File: src/rtl/minterm_pkg.sv
// Shared definitions for the minterm scanner: state encoding, default input
// count and the truth-table width derivation.
package minterm_pkg;

    localparam int N_VARS_DEFAULT = 4;

    typedef enum logic [1:0] {
        IDLE = 2'd0,
        SCAN = 2'd1,
        EMIT = 2'd2,
        DONE = 2'd3
    } state_t;

    function automatic int tt_width(input int n_vars);
        return 1 << n_vars;
    endfunction

endpackage

File: src/rtl/minterm_scanner.sv
// Serially emits the index of every set bit of a captured truth table, in
// ascending order, over a valid/ready stream, and counts the minterms sent.
module minterm_scanner
    import minterm_pkg::*;
#(
    parameter int N_VARS = N_VARS_DEFAULT
) (
    input  logic                          clk,
    input  logic                          rst_n,
    input  logic                          start,
    input  logic [tt_width(N_VARS)-1:0]   tt,
    output logic                          busy,
    output logic                          m_valid,
    input  logic                          m_ready,
    output logic [N_VARS-1:0]             m_index,
    output logic                          m_last,
    output logic                          done,
    output logic [N_VARS:0]               count
);

    localparam int                TT_W      = tt_width(N_VARS);
    localparam logic [N_VARS-1:0] IDX_MAX   = N_VARS'(TT_W - 1);
    localparam logic [N_VARS-1:0] IDX_ONE   = N_VARS'(1);
    localparam logic [N_VARS:0]   COUNT_ONE = (N_VARS + 1)'(1);

    state_t              state_q, state_d;
    logic [TT_W-1:0]     tt_q, tt_d;
    logic [N_VARS-1:0]   idx_q, idx_d;
    logic [N_VARS:0]     count_q, count_d;
    logic [TT_W-1:0]     above_mask;
    logic                upper_zero;

    // Bits strictly above idx; when none are set this is the final minterm.
    always_comb begin
        above_mask = ({TT_W{1'b1}} << idx_q) << 1;
        upper_zero = ~|(tt_q & above_mask);
    end

    always_comb begin
        state_d = state_q;
        tt_d    = tt_q;
        idx_d   = idx_q;
        count_d = count_q;
        unique case (state_q)
            IDLE: begin
                if (start) begin
                    tt_d    = tt;
                    idx_d   = '0;
                    count_d = '0;
                    state_d = SCAN;
                end
            end
            SCAN: begin
                if (tt_q[idx_q]) begin
                    state_d = EMIT;
                end else if (idx_q == IDX_MAX) begin
                    state_d = DONE;
                end else begin
                    idx_d = idx_q + IDX_ONE;
                end
            end
            EMIT: begin
                if (m_ready) begin
                    count_d = count_q + COUNT_ONE;
                    if (upper_zero) begin
                        state_d = DONE;
                    end else begin
                        idx_d   = idx_q + IDX_ONE;
                        state_d = SCAN;
                    end
                end
            end
            DONE: begin
                state_d = IDLE;
            end
            default: begin
                state_d = IDLE;
            end
        endcase
    end

    always_ff @(posedge clk or negedge rst_n) begin
        if (!rst_n) begin
            state_q <= IDLE;
            tt_q    <= '0;
            idx_q   <= '0;
            count_q <= '0;
        end else begin
            state_q <= state_d;
            tt_q    <= tt_d;
            idx_q   <= idx_d;
            count_q <= count_d;
        end
    end

    // Outputs depend on registered state only; m_ready never reaches m_valid.
    always_comb begin
        busy    = (state_q != IDLE);
        m_valid = (state_q == EMIT);
        m_index = idx_q;
        m_last  = (state_q == EMIT) && upper_zero;
        done    = (state_q == DONE);
        count   = count_q;
    end

endmodule

File: config.mk
export PLATFORM = ihp-sg13g2
export DESIGN_NAME = minterm_scanner
export DESIGN_NICKNAME = d
export VERILOG_FILES = /design/src/rtl/minterm_pkg.sv /design/src/rtl/minterm_scanner.sv
export SDC_FILE = /design/constraint.sdc
export NUM_CORES = 1
export LEC_CHECK = 0
export BUFFER_PORTS_ARGS = -buffer_cell sg13g2_buf_4
export CORE_AREA = 18 18 83 150
export CTS_CLUSTER_DIAMETER = 50
export DETAILED_ROUTE_END_ITERATION = 6
export DIE_AREA = 0 0 101 168
export PLACE_DENSITY = 0.54
export SYNTH_ARGS = -nofsm -noshare
export SYNTH_HDL_FRONTEND = slang
export SYNTH_SLANG_ARGS = --single-unit
File: constraint.sdc
create_clock -name clk -period 1.7 [get_ports clk]
set_input_delay 0.34 -clock clk [delete_from_list [all_inputs] [get_ports clk]]
set_output_delay 0.34 -clock clk [all_outputs]
set_load 0.05 [all_outputs]
==> flow_metrics.tcl, run 1 <==
set metrics [dict create \
    path_max_fanout 8 \
    clk-insertion-delay-late_ps 190 \
    setup-violations-final 0 \
    maxSlewHeadroom_pct 89.5 \
    yosysUniqueCellTypes 29 \
    n_fill_cell 514 \
    drv_fanout 0 \
    num_rows 34 \
    core-area_um2 8270 \
    timing.fmax_mhz 615 \
    antenna_found_initial 0 \
    swShare_pct 30.5 \
    drc 0 \
    cts_buffer_depth 2 \
    cellPowerDensity_nw_per_um2 756 \
    hold_violations 0 \
    path_class "reg2reg" \
    r2r-end "m_index[2]" \
    port-buffer-count 32 \
    hold_buffers 0 \
    routedWlPerCell_um 27.4 \
    cts_sinks 27 \
    taps 0 \
    num-nets-final 231 \
    place_area_um2 3300 \
    gr-usage-all-layers_pct 4.85 \
    holdWs_ps 306 \
    grt_max_degree 9 \
    cts_made_buffers 5 \
    reg2reg_from "m_index[1]" \
    worstPathArrival_ps 1700 \
    max_cap_violations 0 \
    dp_hpwl_um 4620 \
    postSynthAreaPerCell_um2 18.1 \
    outcome "finished clean" \
    root_buffer "buf_4" \
    p_switching_w 0.000799 \
    internal-power_w 0.00182 \
    worst_pin_slew_ps 262 \
    finalWirelength_um 5750 \
    start_util_pct 34.5 \
    fp.dieW_um 101 \
    final_area_um2 3460 \
    comb_power_share_pct 37.5 \
    fin_crit_ps 1630 \
    grt_overflow_total 0 \
    rrSetupSlack_ps 70 \
    endpoint_kind "flop" \
    die_area_um2 17000 \
    path_clk_slew_ps 50 \
    synth_top_flop_cell "dfrbpq_1" \
    synth-seq-cells 27 \
    dieHeight_um 168 \
    vias 1263 \
    antenna_cells 0 \
    drive_gt1_share_pct 22.9 \
    ir_drop_v 0.00421 \
    synthCells 157 \
    crit_end "m_index[2]" \
    syn-num-nets 177 \
    syn-cell-area_um2 2850 \
    p_seq_share_pct 53.3 \
    ys_warn_count 1 \
    drt_iter0_drc 41 \
    drtAntennaViolNets 0 \
    num_io_pins 33 \
    first_global_vias 1277 \
    cts_tree "done" \
    area_growth_pct 21.5 \
    required_ps 1780 \
    fin_skew_ps 2.95 \
    ys_seq_area_share_pct 46.4 \
    viasPerCell 6.01 \
    gp_congestion 0.483 \
    cts_max_level 2 \
    startpoint "m_index[1]" \
    p_leak_nw 320 \
    worst_r2r_path_depth 13 \
    start_kind "flop" \
    first_pass_iters 4 \
    holdCritPathClass "in2reg" \
    final.period_utilization_pct 95.7 \
    maxSlewViolCount 0 \
    pwr-share-clk_pct 9.2 \
    grt_first_pass_wirelength_um 8760 \
]
[cells by family (layout without fill, tap and decap cells)]
group / count (synthesis) / in the layout / synth area share, %
simple gates: 56 / 56 / 18.5
compound gates: 35 / 35 / 12.5
flops: 27 / 27 / 46.4
mux: 20 / 20 / 14.8
buf+inv: 17 / 70 / 6.69
xor+xnor: 2 / 2 / 1.02
[placed cells by master, fill, tap and decap left out, types with 3 or more instances in the layout]
| cell type | netlist | layout |
|---|---|---|
| a21o_1 | 8 | 8 |
| a21oi_1 | 6 | 6 |
| a22oi_1 | 3 | 3 |
| buf_1 | 3 | 21 |
| buf_4 | 0 | 37 |
| dfrbpq_1 | 27 | 24 |
| dfrbpq_2 | 0 | 3 |
| inv_1 | 8 | 7 |
| inv_2 | 1 | 3 |
| mux2_1 | 17 | 17 |
| mux4_1 | 3 | 3 |
| nand2_1 | 11 | 11 |
| nand2b_1 | 6 | 6 |
| nand3_1 | 5 | 5 |
| nand4_1 | 4 | 4 |
| nor2_1 | 9 | 9 |
| nor2b_1 | 4 | 4 |
| nor4_1 | 3 | 3 |
| o21ai_1 | 17 | 17 |
| or3_1 | 3 | 3 |
[layout make-up]
type | count | area [um2] | share of cell area [%]
Clock buffer | 5 | 72.6 | 2.10
Clock inverter | 1 | 5.44 | 0.157
Inverter | 9 | 54.4 | 1.57
Multi-Input combinational cell | 113 | 1340 | 38.6
Sequential cell | 27 | 1330 | 38.4
Timing Repair Buffer | 55 | 664 | 19.2
[registers in the layout, indices dropped and copies added, names as in the netlist]
name,cells
tt_q,16
count,5
m_index,4
state_q,2
[cells in the mapped netlist, types with 3 or more instances]
cell       n  share of area [%]
buf_8      5                4.1
o21ai_1   17                5.4
nand4_1    4                1.5
mux4_1     3                4.0
a21o_1     8                3.6
dfrbpq_1  27                 46
buf_1      3               0.76
nand3_1    5                1.6
nor2_1     9                2.3
nand2_1   11                2.8
mux2_1    17                 11
nor2b_1    4                1.3
a22oi_1    3                1.1
or3_1      3                1.3
nor4_1     3                1.1
nand2b_1   6                1.9
inv_1      8                1.5
a21oi_1    6                1.9
[what timing repair did]
item	in CTS	in global routing
endpoints found under the setup margin	1	1
hold endpoints to repair	0	0
pin swaps	0	1
gates resized for setup	2	5
setup buffers	0	8
[worst max-delay path, cell delays in order, from the launching register on]
cell	delay, ps
dfrbpq_2	220
buf_8	90
nand2b_1	80
a21o_1	120
a221oi_1	160
or4_2	170
buf_1	80
buf_1	70
buf_1	60
buf_1	70
buf_1	80
buf_1	70
nand4_1	80
mux2_1	140
[worst min-delay path by stage]
stage	slack (ps)	cells past startpoint	endpoint	from
global placement	310	1	count[4]	count[4]
floorplan	300	1	tt_q[0]	tt_q[0]
global route	300	3	tt_q[5]	tt[5]
finish	310	3	tt_q[5]	tt[5]
detailed placement	320	1	count[4]	count[4]
CTS	300	3	tt_q[5]	tt[5]
[per-layer routing]
layer,wire length [um],vias up,GRT usage [%]
Metal5,0,-,0
Metal3,1910,13,5.77
Metal4,113,0,0
Metal1,-,694,-
Metal2,3730,556,15.0
[power by group through the flow]
stage | clock network (W) | registers, W | logic (W)
after floorplan | 0 | 0.00140 | 0.000708
after global placement | 0 | 0.00140 | 0.000961
after detailed placement | 0 | 0.00141 | 0.000974
after CTS | 0.000251 | 0.00140 | 0.000981
after global routing | 0.000274 | 0.00143 | 0.00106
final | 0.000241 | 0.00139 | 0.000982
[through the flow]
step	setup WS, ps	util [%]	TNS (ps)	total power, W	std cells
2_1_floorplan	168	-	0	0.00211	157
3_3_place_gp	220	39.9	0	0.00236	196
3_5_place_dp	208	39.9	0	0.00238	196
4_1_cts	6.01	41.0	0	0.00263	202
5_1_grt	-27.2	41.9	-28.0	0.00276	210
6_report	73.9	41.9	0	0.00262	210
No activity file was read; power rests on OpenSTA's default activity.
==> run 2: changes to the inputs <==
clock period = 1.6 ns   (was 1.7 ns; I/O delays follow)
==> flow_metrics.tcl, run 2 (synthesis results as in run 1) <==
set metrics [dict create \
    outcome "finished clean" \
    path_clk_slew_ps 50 \
    wl_metal4_um 333 \
    grt_first_pass_wirelength_um 8900 \
    drt_iter0_drc 116 \
    dp_hpwl_um 4900 \
    hold_violations 0 \
    worstHoldEndpoint "tt_q[5]" \
    mostFrequentLayoutCell "buf_4" \
    grt_overflow_total 0 \
    reg2reg_from "m_index[2]" \
    first_pass_iters 4 \
    fin_skew_ps 1.90 \
    holdCritPathClass "in2reg" \
    required_ps 1280 \
    area_growth_pct 21.5 \
    final_cell_mix "buf_4, dfrbpq_1, o21ai_1, mux2_1, buf_1" \
    fin_crit_ps 1520 \
    swShare_pct 30.8 \
    antenna_cells 0 \
    total_power_w 0.00281 \
    placedCellCount 198 \
    grt_max_degree 9 \
    maxSlewHeadroom_pct 89.4 \
    p_switching_w 0.000866 \
    finalSetupTns_ps 0 \
    core-area_um2 8270 \
    cts_made_buffers 5 \
    ir_drop_v 0.00638 \
    first_global_vias 1299 \
    p_seq_share_pct 52.2 \
    drtAntennaViolNets 0 \
    worst_pin_slew_ps 267 \
    hold_buffers 0 \
    routedWlPerCell_um 28.4 \
    cts_buffer_depth 2 \
    largest_reg_flops 16 \
    fp.dieW_um 101 \
    maxSlewViolCount 0 \
    dieHeight_um 168 \
    cellPowerDensity_nw_per_um2 813 \
    root_buffer "buf_4" \
    pwr-share-clk_pct 9.1 \
    endpoint_kind "output port" \
    taps 0 \
    wirelength_metal2_um 3630 \
    p_leak_nw 317 \
    drv_fanout 0 \
    max_cap_violations 0 \
    worst_r2r_path_depth 7 \
    setup-violations-final 0 \
    vias 1342 \
    viasPerCell 6.45 \
    die_area_um2 17000 \
    internal-power_w 0.00195 \
    route.metal3.wl_um 1940 \
    num-nets-final 229 \
    cts_sinks 27 \
    final_cell_count_no_fill 208 \
    antenna_found_initial 0 \
    comb_power_share_pct 38.6 \
    holdWs_ps 294 \
    rsz0062_at_grt "no" \
    gr-usage-all-layers_pct 4.97 \
    clk-insertion-delay-late_ps 190 \
    whs_path_depth 3 \
    final.period_utilization_pct 94.8 \
    drive_gt1_share_pct 24.0 \
    drc 0 \
    path_max_fanout 5 \
    port-buffer-count 32 \
    rrSetupSlack_ps 140 \
    timing.fmax_mhz 659 \
    r2r-end "m_index[2]" \
    num_rows 34 \
    gp_congestion 0.484 \
    path_class "reg2out" \
    start_kind "flop" \
    finalWirelength_um 5900 \
    hold_start "tt[5]" \
    cts_tree "done" \
    regMostFlops "tt_q" \
    num_io_pins 33 \
    worstPathArrival_ps 1200 \
    start_util_pct 34.5 \
    cts_max_level 2 \
]
run 2: cell types whose count changed in the layout (fill, tap and decap cells not counted):
cell      delta
inv_1        +2
dfrbpq_2     +1
buf_4        -1
dfrbpq_1     -1
buf_2        +3
inv_2        -3
buf_1        -5
inv_4        +1
buf_8        +1
run 2: routing by layer:
layer,track usage (%),share of wire (%)
Metal2,15.1,61
Metal3,5.79,33
Metal4,0.374,5.6
Metal5,0,0
run 2: power groups by stage:
| stage | combinational [W] | clock [W] | sequential (W) |
|---|---|---|---|
| floorplan | 0.000753 | 0 | 0.00149 |
| global placement | 0.00106 | 0 | 0.00148 |
| detailed placement | 0.00107 | 0 | 0.00149 |
| CTS | 0.00109 | 0.000269 | 0.00148 |
| global route | 0.00118 | 0.000292 | 0.00150 |
| finish | 0.00109 | 0.000257 | 0.00147 |
run 2: how the worst max path moves through the flow:
stage	depth (start not counted)	endpoint	startpoint	slack (ps)
floorplan	7	m_last	m_index[1]	90
finish	7	m_last	m_index[1]	80
global route	7	m_last	m_index[2]	0.6
CTS	7	m_last	m_index[1]	30
detailed placement	7	m_index[2]	m_index[2]	90
global placement	7	m_last	m_index[2]	130
run 2: final cells by class:
class | instances | area [um2]
clock inverters | 1 | 5.44
inverters | 9 | 54.4
flip-flops and latches | 27 | 1330
repair buffers | 53 | 664
fillers | 531 | 4800
multi-input cells | 113 | 1340
clock buffers | 5 | 72.6
run 2: metrics by stage:
| stage | utilization (%) | area [um2] | worst slack (ps) |
|---|---|---|---|
| detailed placement | 40.1 | 3310 | 94.5 |
| finish | 41.9 | 3460 | 82.5 |
| global route | 41.9 | 3460 | 0.573 |
| CTS | 41.6 | 3440 | 32.0 |
| global placement | 40.1 | 3310 | 133 |
| floorplan | - | 2850 | 88.3 |
run 2: timing repair:
item / in CTS / in global routing
setup buffers: 2 / 2
setup endpoints to repair: 1 / 1
resized for setup: 9 / 2
pin swaps: 1 / 0
run 2: critical path, stage by stage (launching register included):
cell and delay (ps):
dfrbpq_2 220, buf_2 100, nand2b_1 70, a21o_1 110, a221oi_1 70, or4_2 290
inv_4 50, buf_8 90
==> run 3: changes to the inputs <==
ABC_AREA = 1   (was unset)
CORE_AREA = 18 18 84 151   (was 18 18 83 150)
DIE_AREA = 0 0 102 169   (was 0 0 101 168)
==> flow_metrics.tcl, run 3 <==
set metrics [dict create \
    cts_sinks 27 \
    num-nets-final 269 \
    timing.fmax_mhz 678 \
    maxSlewHeadroom_pct 89.8 \
    dieHeight_um 169 \
    setup-violations-final 0 \
    drive_gt1_share_pct 25.4 \
    outcome "finished clean" \
    worstPathArrival_ps 1150 \
    first_pass_iters 4 \
    drv_fanout 0 \
    start_kind "flop" \
    viasPerCell 5.65 \
    ir_drop_v 0.0134 \
    total_power_w 0.00300 \
    grt_max_degree 9 \
    yosysUniqueCellTypes 22 \
    cts_buffer_depth 2 \
    die_area_um2 17200 \
    wl_metal4_um 387 \
    grt_first_pass_wirelength_um 9390 \
    synth_top_flop_cell "dfrbpq_1" \
    worst_r2r_path_depth 13 \
    fin_skew_ps 2.25 \
    drt_iter0_drc 106 \
    root_buffer "buf_4" \
    max_cap_violations 0 \
    grt_overflow_total 0 \
    holdCritPathClass "in2reg" \
    fin_crit_ps 1470 \
    num_rows 34 \
    final_cell_mix "nand2_1, buf_4, dfrbpq_1" \
    ys_seq_area_share_pct 45.6 \
    gr-usage-all-layers_pct 5.19 \
    p_leak_nw 323 \
    finalWirelength_um 6080 \
    core-area_um2 8450 \
    area_growth_pct 19.9 \
    path_class "reg2out" \
    first_global_vias 1376 \
    start_util_pct 34.3 \
    regMostFlops "tt_q" \
    port-buffer-count 32 \
    cts_tree "done" \
    whs_path_depth 3 \
    gp_congestion 0.470 \
    drtAntennaViolNets 0 \
    antenna_cells 0 \
    rsz0062_at_grt "no" \
    cts_made_buffers 5 \
    cts_max_level 2 \
    netlist.area_leader.share_pct 45.6 \
    holdWs_ps 285 \
    multiInputGateArea_um2 1350 \
    syn-cell-area_um2 2900 \
    synthCells 198 \
    synth_common_cells "nand2_1, dfrbpq_1, inv_1, nor2_1, o21ai_1" \
    routedWlPerCell_um 24.5 \
    largest_reg_flops 16 \
    taps 0 \
    worstHoldEndpoint "tt_q[1]" \
    fp.dieW_um 102 \
    num_io_pins 33 \
    dp_hpwl_um 4990 \
    r2r-end "m_index[0]" \
    synth-seq-cells 27 \
    route.metal3.wl_um 2070 \
    cellPowerDensity_nw_per_um2 861 \
    ys_warn_count 1 \
    setup_ws_ps 126 \
    synth_top_area_cell "dfrbpq_1" \
    worst_pin_slew_ps 255 \
    mostFrequentLayoutCell "nand2_1" \
    finalSetupTns_ps 0 \
    n_fill_cell 560 \
    required_ps 1280 \
    wirelength_metal2_um 3620 \
    maxSlewViolCount 0 \
    vias 1401 \
    synth.most_common_cell "nand2_1" \
    syn-num-nets 218 \
    rrSetupSlack_ps 290 \
    pre_cts_ws_ps 112 \
    hold_violations 0 \
    path_max_fanout 7 \
    postSynthAreaPerCell_um2 14.7 \
    clk-insertion-delay-late_ps 190 \
    path_clk_slew_ps 50 \
    hold_buffers 0 \
    antenna_found_initial 0 \
    yosys-top-cells-area "dfrbpq_1, nand2_1, mux2_1, nor2_1, o21ai_1" \
    hold_start "tt[1]" \
    endpoint_kind "output port" \
    drc 0 \
    final.period_utilization_pct 92.1 \
    ff_latch_area_um2 1330 \
    reg2reg_from "m_index[2]" \
]
run 3: cell types whose count changed after synthesis, sizes merged, moves of 5 or more:
cell / change
nand3: +7
a21o: -8
mux2: -6
a21oi: +5
inv: +11
nor2: +16
nand2: +47
run 3: cell families after synthesis:
kind of cell	synth area share, %
muxes	6.88
DFF	45.6
buffers and inverters	8.50
and+or+nand+nor	30.9
AOI/OAI and AO/OA	8.19
run 3: cell type report:
| cell class | count | area share, % |
|---|---|---|
| Clock buffer | 5 | 2.08 |
| Timing Repair Buffer | 49 | 17.5 |
| Inverter | 20 | 3.44 |
| Multi-Input combinational cell | 146 | 38.7 |
| Clock inverter | 1 | 0.156 |
| Sequential cell | 27 | 38.2 |
run 3: how the worst max path moves through the flow:
stage,start,end,cells past startpoint
2_1_floorplan,m_index[1],m_last,9
3_5_place_dp,m_index[2],m_last,10
6_report,m_index[2],m_last,9
4_1_cts,m_index[2],m_last,9
3_3_place_gp,m_index[2],m_last,10
5_1_grt,m_index[2],m_last,9
run 3: where the power goes:
part / internal [W] / switching (W)
Sequential: 0.00132 / 0.000161
Clock: 0.000118 / 0.000144
Combinational: 0.000518 / 0.000733
Total: 0.00196 / 0.00104
run 3: metrics by stage:
step                util [%]  area (um2)  std cells
floorplan                  -        2900        198
global placement        39.3        3320        236
detailed placement      39.3        3320        236
CTS                     40.5        3420        244
global route            41.2        3480        248
finish                  41.2        3480        248
run 3: repair_timing:
item / CTS / global route
hold endpoints to repair: 0 / 0
cloned: 0 / 0
setup buffers: 2 / 4
pin swaps: 0 / 1
endpoints found under the setup margin: 1 / 1
resized for setup: 5 / 7
run 3: critical path: stages (launching register included):
cell and delay (ps):
dfrbpq_2 260, nand2_2 80, nor2_2 60, inv_1 70, a21oi_2 80, nand2_1 70
nor2_2 90, nand2_2 70, inv_1 40, buf_4 120
run 3: layer usage:
layer	global-route usage, %	share of wire (%)	vias to the layer above
Metal5	0	0	-
Metal4	0	6.4	0
Metal3	6.09	34	39
Metal2	16.1	60	598
Metal1	-	-	764
